**src/rtl/pc_gen_pkg.sv**
```systemverilog
`default_nettype none
// ============================================================================
// Module      : pc_gen_pkg
// Description : Shared types and default constants for the pc_gen fetch PC
//               generator (state encoding, next-PC source encoding).
// Revision    : 1.0 - initial release
// ============================================================================
package pc_gen_pkg;

   localparam int unsigned DEF_XLEN         = 32;
   localparam logic [31:0] DEF_RESET_VECTOR = 32'h0100_0000;

   typedef enum logic [1:0] {
      ST_BOOT = 2'd0,
      ST_RUN  = 2'd1,
      ST_HALT = 2'd2
   } state_e;

   typedef enum logic [2:0] {
      SRC_SEQ      = 3'd0,
      SRC_REDIRECT = 3'd1,
      SRC_TRAP     = 3'd2,
      SRC_RAS      = 3'd3,
      SRC_HOLD     = 3'd4
   } src_e;

endpackage : pc_gen_pkg
`default_nettype wire

```
**src/rtl/pc_gen_ras.sv**
```systemverilog
`default_nettype none
// ============================================================================
// Module      : pc_gen_ras
// Description : Circular return-address stack; push on a full stack
//               overwrites the oldest entry, pop+push replaces the top.
// Revision    : 1.0 - initial release
// ============================================================================
module pc_gen_ras
   import pc_gen_pkg::*;
#(
   parameter int unsigned XLEN  = DEF_XLEN,
   parameter int unsigned DEPTH = 4
) (
   input  logic            clk,
   input  logic            rst,
   input  logic            push_i,
   input  logic            pop_i,
   input  logic [XLEN-1:0] data_i,
   output logic [XLEN-1:0] top_o,
   output logic            empty_o
);

   localparam int unsigned PW = $clog2(DEPTH);
   localparam int unsigned CW = PW + 1;

   logic [XLEN-1:0] mem_q [DEPTH];
   logic [PW-1:0]   ptr_q, ptr_d;
   logic [CW-1:0]   count_q, count_d;
   logic            wr_en;
   logic [PW-1:0]   wr_idx;
   logic            pop_eff;
   logic [PW-1:0]   top_idx;

   assign empty_o = (count_q == '0);
   assign pop_eff = pop_i & ~empty_o;
   assign top_idx = ptr_q - PW'(1);
   assign top_o   = mem_q[top_idx];

   always_comb begin
      ptr_d   = ptr_q;
      count_d = count_q;
      wr_en   = 1'b0;
      wr_idx  = ptr_q;
      if (pop_eff && push_i) begin
         wr_en  = 1'b1;
         wr_idx = top_idx;
      end else if (pop_eff) begin
         ptr_d   = ptr_q - PW'(1);
         count_d = count_q - CW'(1);
      end else if (push_i) begin
         wr_en = 1'b1;
         ptr_d = ptr_q + PW'(1);
         // Saturating count: once full, the pointer wraps onto the oldest entry.
         if (count_q != CW'(DEPTH)) begin
            count_d = count_q + CW'(1);
         end
      end
   end

   always_ff @(posedge clk or posedge rst) begin
      if (rst) begin
         ptr_q   <= '0;
         count_q <= '0;
         for (int i = 0; i < int'(DEPTH); i++) begin
            mem_q[i] <= '0;
         end
      end else begin
         ptr_q   <= ptr_d;
         count_q <= count_d;
         if (wr_en) begin
            mem_q[wr_idx] <= data_i;
         end
      end
   end

endmodule : pc_gen_ras
`default_nettype wire

```
**src/rtl/pc_gen.sv**
```systemverilog
`default_nettype none
// ============================================================================
// Module      : pc_gen
// Description : Fetch-stage program-counter generator with trap/redirect,
//               halt/resume and optional return-address stack (PC_GEN_RAS_EN).
// Revision    : 1.0 - initial release
// ============================================================================
module pc_gen
   import pc_gen_pkg::*;
#(
   parameter int unsigned     XLEN         = DEF_XLEN,
   parameter logic [XLEN-1:0] RESET_VECTOR = XLEN'(DEF_RESET_VECTOR),
   parameter int unsigned     INSTR_BYTES  = 4,
   parameter int unsigned     RAS_DEPTH    = 4
) (
   input  logic            clk,
   input  logic            rst,
   output logic [XLEN-1:0] pc_o,
   output logic            pc_valid_o,
   input  logic            pc_ready_i,
   input  logic            redirect_i,
   input  logic [XLEN-1:0] redirect_target_i,
   input  logic            trap_i,
   input  logic [XLEN-1:0] trap_vector_i,
   input  logic            halt_i,
   input  logic            resume_i,
   output logic            misalign_o,
   output logic            halted_o,
   input  logic            call_i,
   input  logic            ret_i
);

   localparam logic [XLEN-1:0] INC      = XLEN'(INSTR_BYTES);
   localparam logic [XLEN-1:0] LOW_MASK = XLEN'(INSTR_BYTES - 1);

   state_e          state_q, state_d;
   src_e            src;
   logic [XLEN-1:0] pc_q, pc_d;
   logic            valid_q, valid_d;
   logic            misalign_q, misalign_d;
   logic            halted_q, halted_d;
   logic            boot_q, boot_d;
   logic [XLEN-1:0] pc_seq;
   logic            ras_push, ras_pop;
   logic            ras_hit;
   logic [XLEN-1:0] ras_top;

   assign pc_seq = pc_q + INC;

`ifdef PC_GEN_RAS_EN
   logic ras_empty;

   pc_gen_ras #(
      .XLEN  (XLEN),
      .DEPTH (RAS_DEPTH)
   ) u_ras (
      .clk     (clk),
      .rst     (rst),
      .push_i  (ras_push),
      .pop_i   (ras_pop),
      .data_i  (pc_seq),
      .top_o   (ras_top),
      .empty_o (ras_empty)
   );

   assign ras_hit = ret_i & pc_ready_i & ~ras_empty;
`else
   logic unused_ras;

   assign ras_hit    = 1'b0;
   assign ras_top    = '0;
   assign unused_ras = &{1'b0, call_i, ret_i, ras_push, ras_pop, RAS_DEPTH[0]};
`endif

   always_comb begin
      state_d    = state_q;
      boot_d     = boot_q;
      src        = SRC_HOLD;
      pc_d       = pc_q;
      misalign_d = 1'b0;
      ras_push   = 1'b0;
      ras_pop    = 1'b0;

      case (state_q)
         // BOOT spans one full idle cycle after the first edge out of reset.
         ST_BOOT: begin
            if (boot_q) begin
               state_d = ST_RUN;
            end else begin
               boot_d = 1'b1;
            end
         end
         ST_RUN: begin
            if (trap_i) begin
               src = SRC_TRAP;
            end else if (redirect_i) begin
               src = SRC_REDIRECT;
            end else if (halt_i) begin
               src = SRC_HOLD;
            end else if (ras_hit) begin
               src = SRC_RAS;
            end else if (pc_ready_i) begin
               src = SRC_SEQ;
            end
            if (halt_i) begin
               state_d = ST_HALT;
            end
            if (src == SRC_SEQ || src == SRC_RAS) begin
               ras_push = call_i;
               ras_pop  = (src == SRC_RAS);
            end
         end
         ST_HALT: begin
            if (trap_i) begin
               src     = SRC_TRAP;
               state_d = ST_RUN;
            end else if (resume_i) begin
               state_d = ST_RUN;
            end
         end
         default: begin
            state_d = ST_BOOT;
         end
      endcase

      case (src)
         SRC_TRAP: begin
            pc_d       = trap_vector_i & ~LOW_MASK;
            misalign_d = |(trap_vector_i & LOW_MASK);
         end
         SRC_REDIRECT: begin
            pc_d       = redirect_target_i & ~LOW_MASK;
            misalign_d = |(redirect_target_i & LOW_MASK);
         end
         SRC_RAS:  pc_d = ras_top;
         SRC_SEQ:  pc_d = pc_seq;
         default:  pc_d = pc_q;
      endcase

      valid_d  = (state_d == ST_RUN);
      halted_d = (state_d == ST_HALT);
   end

   always_ff @(posedge clk or posedge rst) begin
      if (rst) begin
         state_q    <= ST_BOOT;
         boot_q     <= 1'b0;
         pc_q       <= RESET_VECTOR;
         valid_q    <= 1'b0;
         misalign_q <= 1'b0;
         halted_q   <= 1'b0;
      end else begin
         state_q    <= state_d;
         boot_q     <= boot_d;
         pc_q       <= pc_d;
         valid_q    <= valid_d;
         misalign_q <= misalign_d;
         halted_q   <= halted_d;
      end
   end

   assign pc_o       = pc_q;
   assign pc_valid_o = valid_q;
   assign misalign_o = misalign_q;
   assign halted_o   = halted_q;

endmodule : pc_gen
`default_nettype wire

```
**config.mk**
```make
export PLATFORM = ihp-sg13g2
export DESIGN_NAME = pc_gen
export DESIGN_NICKNAME = d
export VERILOG_FILES = /design/src/rtl/pc_gen_pkg.sv /design/src/rtl/pc_gen_ras.sv /design/src/rtl/pc_gen.sv
export SDC_FILE = /design/constraint.sdc
export NUM_CORES = 1
export LEC_CHECK = 0
export BUFFER_PORTS_ARGS = -buffer_cell sg13g2_buf_2
export CELL_PAD_IN_SITES_DETAIL_PLACEMENT = 0
export CELL_PAD_IN_SITES_GLOBAL_PLACEMENT = 2
export CORE_UTILIZATION = 30
export DETAILED_ROUTE_END_ITERATION = 10
export HOLD_SLACK_MARGIN = 0.08
export PLACE_DENSITY_LB_ADDON = 0.1
export SETUP_SLACK_MARGIN = 0.3
export SLEW_MARGIN = 20
export SYNTH_ARGS = -nofsm -noshare
export SYNTH_HDL_FRONTEND = slang
export SYNTH_SLANG_ARGS = --single-unit
```
**constraint.sdc**
```tcl
create_clock -name clk -period 1.5 [get_ports clk]
set_input_delay 0.225 -clock clk [delete_from_list [all_inputs] [get_ports clk]]
set_output_delay 0.225 -clock clk [all_outputs]
set_load 0.01 [all_outputs]
```
# Word level (Yosys, flattened, before mapping)
# Index checks and enable logic that the tools add are counted.
totals:
  register_bits: 38
  romBits: 0
  output_inout_bits: 35
  word_cells: 32
  n_memories: 0
  ramBits: 0
  latchBits: 0
  inputBits: 73
classes:
  magnitude_cmp: 0
  n_reduce_logical: 5
  n_shift: 0
  addsub: 1
  mul: 0
  n_div: 0
  n_eq_ne: 7
  n_bitwise: 0
  mux: 13
ops:
  columns: ["operator", "n"]
  rows:
  - ["$pmux W32 S4", 1]
  - ["$add A32 B3 Y32 const B", 1]
  - ["$mux W3", 5]
  - ["$mux W2", 4]
  - ["$eq A3 B2 Y1 const B", 2]
  - ["$pmux W2 S3", 1]
  - ["$pmux W3 S2", 1]
  - ["$eq A2 B1 Y1 const B", 2]
  - ["$eq A2 B2 Y1 const B", 2]
  - ["$reduce_bool A4 Y1", 1]
  - ["$reduce_or A2 Y1", 2]
  - ["$eq A3 B1 Y1 const B", 1]
  - ["$logic_not A3 Y1", 1]
  - ["$logic_not A2 Y1", 1]
  - ["$pmux W1 S2", 1]

# Logic depth before layout (Yosys ltp)
# Gate-level depths: netlist of run 1.
logic_depth:
  depth_word: 7
  depth_mapped: 8
  mapped_depth_nobuf: 5

# Worst setup path after synthesis of run 1
# OpenSTA, ideal clock, no wires.
synth_path:
  kind: "reg2reg"
  startpoint: "reg pc_q[6] (netlist: pc_o[6])"
  endpoint: "reg pc_q[22] (netlist: pc_o[22])"
  path_buffers: 1
  required_time_ns: 1.378
  arrival_time_ns: 1.208
  synth_period_minus_slack_ns: 1.329
  slack_ns: 0.171
  path_stages_with_launch: 7
  setup_time_ns: 0.122
  path_cell_list: "dfrbpq_1 nand4_1 nor4_2 buf_2 and2_2 nand4_1 nand3_1"
synth_via:
  elab_chain_len: 2
synth_lines:
  columns: ["element", "line", "rtl"]
  rows:
  - ["from (decl)", "pc_gen.sv:38", "logic [XLEN-1:0] pc_q, pc_d;"]
  - ["from (signal assigned)", "pc_gen.sv:155", "pc_q <= pc_d;"]
  - ["$add A32 B3 Y32", "pc_gen.sv:48", "assign pc_seq = pc_q + INC;"]
  - ["$pmux W32 S4", "pc_gen.sv:126", "case (src)"]
# Every way passes these cells.
# A chain may end at the register's enable or synchronous reset.

# Final worst setup path of run 1
layout_path:
  startpoint: "reg pc_q[13] (netlist: pc_o[13])"
  endpoint: "reg pc_q[24] (netlist: pc_o[24])"
# Same word-level chain as after synthesis.

==> impl_results.md, run 1 <==
* Status: finished, final reports clean
* Top-count cell post-synth: o21ai_1
* Crit path top cell by count: nand4_1
* Total chip power at 4.172 mW
* Yosys reg bits at 34
* Worst slew pin tran at 0.2456 ns
* GRT Overall Usage at between 7 and 8%
* Min Tclk post-route at 1.256 ns
* Worst Setup End Kind: register
* CTS H-tree lvls at 3
* Crit-path max cell delay at 0.21 ns
* Final Setup Violations at 0
* Clk_skew at 0.004573 ns
* Largest net degree at the start of global routing at 9
* Pwr per Cell Area at between 600 and 700 nW/µm²
* Fin crit share at 83.70%
* Leakage dissipation at 554.7 nW
* Vias at approximately 2900
* DR DRC count at 0
* Final TNS setup at 0 ns
* Antenna Violating Nets Remaining at 0
* Setup slack, reg-to-reg at 0.24 ns
* Share of cells above drive strength 1 at 31.09%
* Top cells by area, synth: dfrbpq_1 (37%), o21ai_1 (9.6%), a221oi_1 (5.5%)
* Critical-path top delay cell: nor4_2
* Worst skew pair latency at 0.23 ns
* Iteration-0 DRC count of the detailed router at 190
* CP arrival at 1.34 ns
* Synthesized instance count at 335
* Dpl hpwl at roughly 11000 µm
* R2R cell count at 6
* CP max FO at 5
* Post-synthesis sequential area ratio at 36.81%
* Grt total ovfl at 0
* Crit. Startpoint: pc_o[13]$_DFFE_PP0P_
* DRT Pass-1 Iters at 5
* Netlist Area Pre-Place at 4525 µm²
* Initial antenna violation count at 0
* Fmax at about 800 MHz
* Top_reg_cell synth: dfrbpq_1
* Most frequent cells after synthesis: o21ai_1 (48), dfrbpq_1 (34), buf_1 (24), nor2b_1 (24), nor2_1 (20)
* Reg2Reg Capture Point: pc_o[24]$_DFFE_PP1P_
* Port Buffers at approximately 100
* CP Class: reg -> reg
* Worst vdd ir at 5.887 mV
* Vias in the first global route at 2988
* Yosys top cell by area: dfrbpq_1
* Max-Cap Viols at 0
* Final Max Tran Viols at 0
* Hold WC Path Type: in -> reg
* Wire per inst at 27.15 µm
* Max-fanout violation count at 0
* Inserted Clock Buffers at 9
* Syn Area/Cell at between 10 and 15 µm²
* CP startpoint kind: register
* Final nets at 574
* Fin area at approximately 6200 µm²
* IO Pins at 108
* Synth unique cells at 28
* CTS max path bufs at 2
* Cell area after placement at 5735 µm²
* Placer Congestion at 0.4992
* Die height at 157.8 µm
* Die X at ~160 µm
* RSZ-0062 raised after global routing: yes
* Core area at 14810 µm²
* Clock transition at the registers of the reported paths at ~0.050 ns
* CTS tree: done
* Site row count at 32
* Global-route wire length before repair at 20300 µm
* Worst path cell trace: nand4_1 > nor4_2 > buf_8 > nand4_1 > a21o_1 > a221oi_1
* Post-synth top area share at between 30% and 40%
* Slew HR at 90.20%
* Starting Density at 30.56%
* Setup crit end: pc_o[24]$_DFFE_PP1P_
* TritonCTS Sinks at 34
* Post-CTS Hold Fix Bufs at 0
* Number of tapcells at 0
* Growth of design area from synthesis to finish at 36.49%
* DR vias/cell at 5.723
* # diodes at 0
* Die ar. at 24910 µm²
* Synth Warn # at 1
* Req. time, crit path at 1.59 ns
* WL final at 13710 µm
* Worst R2R Start: pc_o[13]$_DFFE_PP0P_
* Final hold viol count at 0
* Clk root buf: buf_4
[layer usage]
metal   GRT usage, %  routed length, µm  vias to the layer above
Metal5             0                  0                        -
Metal1             -                  -                     1591
Metal2         17.18               7415                     1252
Metal3         12.24               6042                       47
Metal4        0.2023                253                        0
[kinds of logic after synthesis]
kind of cell	Yosys count	share of synthesized area (%)
buffers and inverters	43	6.376
other	1	0.1604
muxes	3	1.203
DFF	34	36.81
xor gates and xnor gates	1	0.3208
AOI/OAI and AO/OA	94	21.52
and+or+nand+nor	159	33.60
[flip-flops by register name, summed over array words and instances (netlist names)]
name / cells
halted_o: 1
pc_o: 30
misalign_o: 1
boot_q: 1
state_q: 1
[critical path, delay by kind of cell, from the launching register on]
| family | cells | cell delay (ns) |
|---|---|---|
| simple gates | 3 | 0.53 |
| compound gates | 2 | 0.26 |
| flops | 1 | 0.19 |
| buf+inv | 1 | 0.13 |
[report_power, final]
part / internal [mW] / switching, mW
registers: 1.79 / 0.229
logic: 0.742 / 0.932
clock network: 0.232 / 0.250
total: 2.76 / 1.41
[through the flow]
step / hold WS [ns] / setup WS [ns] / utilization, % / cells
finish: 0.1632 / 0.2444 / 41.72 / 505
floorplan: 0.2611 / 0.2105 / - / 336
global placement: 0.2780 / 0.1445 / 38.74 / 467
CTS: 0.1550 / 0.2439 / 40.99 / 496
global route: 0.1546 / 0.1460 / 41.72 / 505
detailed placement: 0.2859 / 0.1320 / 38.74 / 467
[worst min path at each step]
stage | from | to | slack [ns] | cells after the start
2_1_floorplan | boot_q$_DFFE_PP0P_ | boot_q$_DFFE_PP0P_ | 0.26 | 2
3_3_place_gp | boot_q$_DFFE_PP0P_ | boot_q$_DFFE_PP0P_ | 0.28 | 2
3_5_place_dp | boot_q$_DFFE_PP0P_ | boot_q$_DFFE_PP0P_ | 0.29 | 2
4_1_cts | halt_i | halted_o$_DFF_PP0_ | 0.15 | 3
5_1_grt | halt_i | halted_o$_DFF_PP0_ | 0.15 | 3
6_report | halt_i | halted_o$_DFF_PP0_ | 0.16 | 3
[final cells by class]
cell class / instances / area, µm²
fill: 1016 / 8629
multi-input combinational: 257 / 2620
sequential: 34 / 1689
timing repair buffer: 181 / 1602
clock buffer: 9 / 130.6
inverter: 16 / 87.09
clock inverter: 6 / 32.66
tie: 2 / 14.52
[cells in the final DEF, fill, tap and decap left out]
| cell | synthesis | routed |
|---|---|---|
| nor2_1 | 20 | 20 |
| nor4_2 | 1 | 4 |
| nand3b_1 | 6 | 6 |
| and3_1 | 10 | 10 |
| nor2b_1 | 24 | 23 |
| nand2b_1 | 2 | 2 |
| inv_1 | 16 | 22 |
| buf_8 | 0 | 3 |
| nor2b_2 | 0 | 1 |
| buf_4 | 0 | 12 |
| dfrbpq_1 | 34 | 21 |
| and2_1 | 13 | 13 |
| tielo | 1 | 2 |
| nand3_1 | 15 | 15 |
| a22oi_1 | 12 | 12 |
| nand4_1 | 19 | 19 |
| a21o_1 | 2 | 2 |
| nor4_1 | 7 | 4 |
| a21oi_1 | 15 | 14 |
| buf_1 | 24 | 55 |
| a21oi_2 | 0 | 1 |
| nor3_2 | 0 | 2 |
| buf_2 | 3 | 120 |
| or3_1 | 4 | 4 |
| xnor2_1 | 1 | 1 |
| mux2_1 | 3 | 3 |
| a221oi_1 | 17 | 17 |
| nor3_1 | 9 | 7 |
| o21ai_1 | 48 | 48 |
| or2_1 | 9 | 9 |
| dfrbpq_2 | 0 | 13 |
| and2_2 | 1 | 1 |
| and4_1 | 2 | 2 |
| nand2_1 | 17 | 17 |
[timing repair]
item / CTS / global route
resized for setup: 17 / 10
endpoints found under the setup margin: 30 / 30
setup buffers: 14 / 9
pin swaps: 10 / 11
No activity file was read; power rests on OpenSTA's default activity.
==> run 2, diff against run 1 <==
--- a/config.mk
+++ b/config.mk
@@ -5,10 +5,11 @@
 export SDC_FILE = /design/constraint.sdc
 export NUM_CORES = 1
 export LEC_CHECK = 0
+export ABC_AREA = 1
 export BUFFER_PORTS_ARGS = -buffer_cell sg13g2_buf_2
 export CELL_PAD_IN_SITES_DETAIL_PLACEMENT = 0
 export CELL_PAD_IN_SITES_GLOBAL_PLACEMENT = 2
-export CORE_UTILIZATION = 30
+export CORE_UTILIZATION = 28
 export DETAILED_ROUTE_END_ITERATION = 10
 export HOLD_SLACK_MARGIN = 0.08
 export PLACE_DENSITY_LB_ADDON = 0.1
==> constraint.sdc (replaced) <==
create_clock -name clk -period 1.25 [get_ports clk]
set_input_delay 0.1875 -clock clk [delete_from_list [all_inputs] [get_ports clk]]
set_output_delay 0.1875 -clock clk [all_outputs]
set_load 0.01 [all_outputs]
==> impl_results.md, run 2 <==
* Vias in the first global route at 2900 (-2.9%)
* Port Buffers at 103 (unchanged)
* Vias at 2790 (-3.5%)
* Placer Congestion at 0.5413 (+8.4%)
* Most frequent cells after synthesis: inv_1 (46), dfrbpq_1 (34), a22oi_1 (31), nand2_1 (31), nand3_1 (24)
* CP startpoint kind: register
* Finished Core Util at 47.31% (+5.6 points)
* Psw at 1.995 mW (+41%)
* Synth unique cells at 22 (-21%)
* Iteration-0 DRC count of the detailed router at 156 (-18%)
* Clock transition at the registers of the reported paths at 0.04 ns (about the same)
* Die height at 151.9 µm (-3.8%)
* Clock Power Share at 10.1% (-1.5 points)
* Dpl ws at -0.8420 ns (-0.9741 ns)
* Metal4 WL at 243 µm (-4.0%)
* Synthesized instance count at 278 (-17%)
* Antenna Violating Nets Remaining at 0 (unchanged)
* Post-CTS Hold Fix Bufs at 0 (unchanged)
* Number of fill cells at 850 (-16%)
* Sw frac at 34.41% (+0.58 points)
* Dpl hpwl at 9818 µm (-9.0%)
* Leakage dissipation at 462.8 nW (-17%)
* Final Max Tran Viols at 0 (unchanged)
* Netlist Area Pre-Place at 3825 µm² (-15%)
* Pwr per Cell Area at 930.0 nW/µm² (+38%)
* Inserted Clock Buffers at 9 (unchanged)
* RSZ-0062 raised after global routing: yes
* CTS max path bufs at 2 (unchanged)
* Largest net degree at the start of global routing at 9 (unchanged)
* Combinational share of power at 47.7% (+7.6 points)
* Clk_skew at 0.009076 ns (+0.004503 ns)
* Wire per inst at 24.42 µm (-10%)
* Fin crit share at 175.9% (+92 points)
* CP arrival at 2.31 ns (+0.97 ns)
* GRT Overall Usage at 7.333% (+0.062 points)
* FF+latch area at 1677 µm² (-0.75%)
* CTS H-tree lvls at 3 (unchanged)
* Cell internal pwr at 3.801 mW (+38%)
* Yosys reg bits at 34 (unchanged)
* Die X at 151.9 µm (-3.8%)
* Most frequent cells in the layout: buf_2 (126), buf_1 (110), inv_1 (35)
* Worst path cell trace: nand2_2 > nor3_2 > nand4_1 > buf_1 > nor3_2 > nand4_1 > buf_2 > nor3_2 > nand4_1 > nor3_2 > nand4_1 > nor3_2 > buf_8 > nand3_1 > nand2b_2 > nand3_1 > a21oi_1
* Syn Area/Cell at 13.76 µm² (+1.9%)
* CP max FO at 6 (+1)
* CTS tree: done
* Area of the multi-input gates at 1874 µm² (-28%)
* Wl on Metal2 at 7177 µm (-3.2%)
* Top-count cell post-synth: inv_1
* Commonest non-fill, non-tap cell in the layout: buf_2
* Crit path top cell by count: nor3_2
* Worst slew pin tran at 0.2484 ns (+0.002828 ns)
* TritonCTS Sinks at 34 (unchanged)
* Setup slack, reg-to-reg at -0.95 ns (-1.19 ns)
* IO Pins at 108 (unchanged)
* Status: finished with violations
* Hold WC Path Type: in -> reg
* DRT Pass-1 Iters at 4 (-1)
* Share of cells above drive strength 1 at 39.20% (+8.1 points)
* Die ar. at 23070 µm² (-7.4%)
* Growth of design area from synthesis to finish at 62.95%
* Global-route wire length before repair at 19170 µm (-5.6%)
* Routed wl Metal3 at 5349 µm (-11%)
* Max-Cap Viols at 0 (unchanged)
* Yosys top cell by area: dfrbpq_1
* Part of the power in registers at 42.1% (-6.2 points)
* Cell area after placement at 5260 µm² (-8.3%)
* Worst skew pair latency at 0.23 ns (about the same)
* Clk root buf: buf_4
* WP buf/inv at 3 (+2)
* Number of tapcells at 0 (unchanged)
* DR vias/cell at 5.335 (-6.8%)
* Min Tclk post-route at 2.199 ns (+0.9432 ns)
* Fin area at 6232 µm² (+0.91%)
* Grt total ovfl at 0 (unchanged)
* Starting Density at 29.04% (-1.5 points)
* Max-fanout violation count at 0 (unchanged)
* Crit-path max cell delay at 0.19 ns (-0.02 ns)
* Worst Setup End Kind: register
* Post-synthesis sequential area ratio at 43.56% (+6.7 points)
* Req. time, crit path at 1.36 ns (-0.23 ns)
* CP Class: reg -> reg
* Violated checks: negative setup slack
* Number of flip-flops in the largest register at 30 (unchanged)
* WL final at 12770 µm (-6.9%)
* Top cells by area, synth: dfrbpq_1 (44%), a22oi_1 (8.8%), a221oi_1 (8.4%)
* Total chip power at 5.796 mW (+39%)
* Initial antenna violation count at 0 (unchanged)
* Core area at 13170 µm² (-11%)
* Fmax at 454.8 MHz (-43%)
* Setup ws final at -0.9488 ns (-1.193 ns)
* Synth Warn # at 1 (unchanged)
* Post-synth top area share at 43.56% (+6.7 points)
* Slew HR at 90.09% (-0.11 points)
* Final Setup Violations at 24 (+24)
* # diodes at 0 (unchanged)
* WHS at 0.1567 ns (-0.006538 ns)
* Largest delay contributor family on the critical path: simple AND/OR/NAND/NOR gates
* DR DRC count at 0 (unchanged)
* Top_reg_cell synth: dfrbpq_1
* Final hold viol count at 0 (unchanged)
* Worst vdd ir at 19.54 mV (+230%)
* Final nets at 591 (+3.0%)
* Critical-path top delay cell: dfrbpq_2
* Site row count at 30 (-6.3%)
run 2: worst reg2reg max path, delay by kind of cell, from the launching register on:
kind / cells / stage delay (ns)
flops: 1 / 0.19
compound gates: 1 / 0.07
simple gates: 13 / 1.48
buf+inv: 3 / 0.34
run 2: power by group through the flow:
| stage | registers (mW) | clock network (mW) | logic, mW |
|---|---|---|---|
| finish | 2.44 | 0.587 | 2.77 |
| floorplan | 2.53 | 0 | 1.23 |
| global placement | 2.45 | 0 | 2.30 |
| CTS | 2.44 | 0.597 | 2.59 |
| global route | 2.49 | 0.666 | 3.08 |
| detailed placement | 2.45 | 0 | 2.30 |
run 2: layout make-up:
class / instances / area share, %
Inverter: 47 / 5.036
Tie cell: 2 / 0.2329
Multi-Input combinational cell: 179 / 30.07
Clock buffer: 10 / 2.213
Timing Repair Buffer: 245 / 35.02
Clock inverter: 6 / 0.5240
Sequential cell: 34 / 26.90
run 2: metal layers:
| layer | up-vias | global-route usage [%] | share of wire [%] |
|---|---|---|---|
| Metal3 | 48 | 11.05 | 42 |
| Metal1 | 1495 | - | - |
| Metal2 | 1247 | 19.11 | 56 |
| Metal5 | - | 0 | 0 |
| Metal4 | 0 | 0.1767 | 1.9 |
run 2: final timing paths:
check	depth (start not counted)	to	startpoint
worst min register to register	1	boot_q$_DFFE_PP0P_	boot_q$_DFFE_PP0P_
worst max register to register	17	pc_o[31]$_DFFE_PP0P_	pc_o[3]$_DFFE_PP0P_
max in group asynchronous	3	pc_o[22]$_DFFE_PP0P_	rst
min in group asynchronous	2	pc_o[7]$_DFFE_PP0P_	rst
worst min-delay path	3	misalign_o$_DFF_PP0_	redirect_target_i[1]
worst max-delay path	17	pc_o[31]$_DFFE_PP0P_	pc_o[3]$_DFFE_PP0P_
run 2: through the flow:
step,setup TNS (ns),instances
floorplan,-9.471,279
global placement,-7.323,438
detailed placement,-9.147,438
CTS,-11.66,505
global route,-19.00,523
finish,-15.42,523
run 2: timing repair:
item / in CTS / in global routing
resized for setup: 43 / 28
setup endpoints to repair: 31 / 31
setup buffers: 51 / 18
pin swaps: 21 / 17
cloned: 0 / 0
run 2: cell families (layout without fill, tap and decap cells):
group / Yosys count / after routing / share of synthesized area (%)
DFF: 34 / 34 / 43.56
other: 1 / 2 / 0.1898
buffers and inverters: 64 / 308 / 10.15
AOI/OAI and AO/OA: 85 / 85 / 24.83
and+or+nand+nor: 94 / 94 / 21.26
==> run 3, diff against run 2 <==
--- a/config.mk
+++ b/config.mk
@@ -6,7 +6,7 @@
 export NUM_CORES = 1
 export LEC_CHECK = 0
 export ABC_AREA = 1
-export BUFFER_PORTS_ARGS = -buffer_cell sg13g2_buf_2
+export BUFFER_PORTS_ARGS = -buffer_cell sg13g2_buf_4
 export CELL_PAD_IN_SITES_DETAIL_PLACEMENT = 0
 export CELL_PAD_IN_SITES_GLOBAL_PLACEMENT = 2
 export CORE_UTILIZATION = 28
==> impl_results.md, run 3 (synthesis results as in run 2) <==
* Port Buffers at 103 (unchanged)
* Pwr per Cell Area at 921.7 nW/µm² (-0.89%)
* Worst Setup End Kind: register
* Site row count at 30 (unchanged)
* Hold Path Stages at 3 (unchanged)
* Grt total ovfl at 0 (unchanged)
* CTS max path bufs at 2 (unchanged)
* Part of the power in registers at 38.9% (-3.2 points)
* DR vias/cell at 5.385 (+0.95%)
* Status: finished with violations
* GRT Overall Usage at 7.192% (-0.14 points)
* # diodes at 0 (unchanged)
* DR DRC count at 0 (unchanged)
* Violated checks: negative setup slack
* Setup ws final at -0.8394 ns (+0.1094 ns)
* Final Max Tran Viols at 0 (unchanged)
* Clock Power Share at 9.2% (-0.9 points)
* Wire per inst at 24.46 µm (+0.17%)
* WHS at 0.1470 ns (-0.009647 ns)
* Die height at 151.9 µm (unchanged)
* Most frequent cells in the layout: buf_4 (114), buf_1 (103), inv_1 (38)
* Final hold viol count at 0 (unchanged)
* Largest net degree at the start of global routing at 9 (unchanged)
* Fmax at 478.6 MHz (+5.2%)
* Final Setup Violations at 22 (-8.3%)
* Worst skew pair latency at 0.23 ns (about the same)
* Fin crit share at 167.2% (-8.8 points)
* IO Pins at 108 (unchanged)
* Iteration-0 DRC count of the detailed router at 181 (+16%)
* Cell internal pwr at 4.208 mW (+11%)
* CTS tree: done
* Dpl ws at -0.8438 ns (-0.001735 ns)
* Antenna Violating Nets Remaining at 0 (unchanged)
* Hold WC Path Type: in -> reg
* Slew HR at 89.66% (-0.44 points)
* Crit-path max cell delay at 0.19 ns (about the same)
* WL final at 12570 µm (-1.6%)
* Starting Density at 29.04% (unchanged)
* Number of tapcells at 0 (unchanged)
* DRT Pass-1 Iters at 4 (unchanged)
* Initial antenna violation count at 0 (unchanged)
* Max-Cap Viols at 0 (unchanged)
* Max-fanout violation count at 0 (unchanged)
* CP Class: reg -> reg
* Core area at 13170 µm² (unchanged)
* Inserted Clock Buffers at 9 (unchanged)
* Clock transition at the registers of the reported paths at 0.05 ns (about the same)
* Commonest non-fill, non-tap cell in the layout: buf_4
* Final Non-Filler Cells at 514 (-1.7%)
* Growth of design area from synthesis to finish at 77.75%
* Worst path cell trace: nand2_2 > nor3_2 > nand4_1 > nor3_2 > nand4_1 > buf_2 > nor3_2 > nand4_1 > buf_1 > nor3_2 > nand4_1 > nor3_2 > buf_8 > nand2b_1 > nand2_2 > nand3_1 > a22oi_1
* Die X at 151.9 µm (unchanged)
* Vias in the first global route at 2789 (-3.8%)
* Post-CTS Hold Fix Bufs at 0 (unchanged)
* CP startpoint kind: register
* TritonCTS Sinks at 34 (unchanged)
* Die ar. at 23070 µm² (unchanged)
* Placer Congestion at 0.5332 (-1.5%)
* Min Tclk post-route at 2.089 ns (-0.1094 ns)
* R2R cell count at 17 (unchanged)
* Vias at 2768 (-0.79%)
* Clk_skew at 0.008008 ns (-0.001068 ns)
* Final TNS setup at -11.80 ns (+3.618 ns)
* Req. time, crit path at 1.35 ns (about the same)
* Combinational share of power at 51.9% (+4.2 points)
* CP max FO at 6 (unchanged)
* Placed insts at 438 (unchanged)
* Dpl hpwl at 9810 µm (about the same)
* Number of flip-flops in the largest register at 30 (unchanged)
* Leakage dissipation at 447.3 nW (-3.4%)
* CP arrival at 2.19 ns (-0.12 ns)
* Crit path top cell by count: nor3_2
* Sw frac at 32.83% (-1.6 points)
* Critical-path top delay cell: dfrbpq_2
* Worst slew pin tran at 0.2594 ns (+0.01094 ns)
* Share of cells above drive strength 1 at 38.91% (-0.29 points)
* RSZ-0062 raised after global routing: yes
* Global-route wire length before repair at 18720 µm (-2.3%)
* Final nets at 583 (-1.4%)
* Psw at 2.058 mW (+3.2%)
* Clk root buf: buf_4
* Worst vdd ir at 9.762 mV (-50%)
* Total chip power at 6.266 mW (+8.1%)
* CTS H-tree lvls at 3 (unchanged)
run 3: cell types whose count changed in the layout (fill, tap and decap cells not counted), moves of 2 or more:
cell,change
a21oi_1,-3
inv_1,+3
inv_4,-2
nand2_2,-3
buf_2,-109
buf_16,+2
a21oi_2,+3
buf_4,+104
buf_1,-7
nand2_1,+3
run 3: layout make-up:
class | count | area (µm²)
Clock buffer | 9 | 130.6
Clock inverter | 6 | 32.66
Fill cell | 795 | 6374
Inverter | 47 | 290.3
Multi-Input combinational cell | 179 | 1880
Sequential cell | 34 | 1677
Tie cell | 2 | 14.52
Timing Repair Buffer | 237 | 2774
run 3: metrics by stage:
stage | utilization (%) | area [µm²]
5_1_grt | 51.61 | 6799
2_1_floorplan | - | 3970
3_3_place_gp | 44.30 | 5835
4_1_cts | 49.21 | 6483
3_5_place_dp | 44.30 | 5835
6_report | 51.61 | 6799
run 3: metal layers:
layer   track usage [%]  share of wire [%]  wire, µm  vias up
Metal4           0.1767                1.6       207        0
Metal1                -                  -         -     1486
Metal3            10.75                 42      5220       52
Metal2            18.85                 57      7143     1230
Metal5                0                  0         0        -
run 3: worst paths after layout:
| check | from | to | slack (ns) |
|---|---|---|---|
| max | pc_o[3]$_DFFE_PP0P_ | pc_o[29]$_DFFE_PP0P_ | -0.84 |
| min | trap_i | misalign_o$_DFF_PP0_ | 0.15 |
| max reg2reg | pc_o[3]$_DFFE_PP0P_ | pc_o[29]$_DFFE_PP0P_ | -0.84 |
| min reg2reg | boot_q$_DFFE_PP0P_ | boot_q$_DFFE_PP0P_ | 0.29 |
| max in group asynchronous | rst | pc_o[25]$_DFFE_PP0P_ | 0.72 |
| min in group asynchronous | rst | pc_o[11]$_DFFE_PP0P_ | 0.20 |
run 3: power by group through the flow:
stage                     Sequential (mW)  Combinational (mW)  Clock (mW)
after floorplan                      2.53                1.23           0
after global placement               2.45                2.58           0
after detailed placement             2.45                2.59           0
after CTS                            2.44                2.93       0.592
after global routing                 2.49                3.57       0.653
final                                2.44                3.25       0.575
run 3: what timing repair did:
item / 4_1_cts / 5_1_grt
endpoints found under the hold margin: 0 / 0
setup buffers: 40 / 21
endpoints found under the setup margin: 31 / 31
resized for setup: 42 / 21
pin swaps: 14 / 12
run 3: critical path, delay by kind of cell (launching register included):
kind / cells / cell delay [ns]
flip-flops: 1 / 0.19
buffers and inverters: 3 / 0.33
AND/OR/NAND/NOR: 13 / 1.37
AO/OA/AOI/OAI: 1 / 0.08
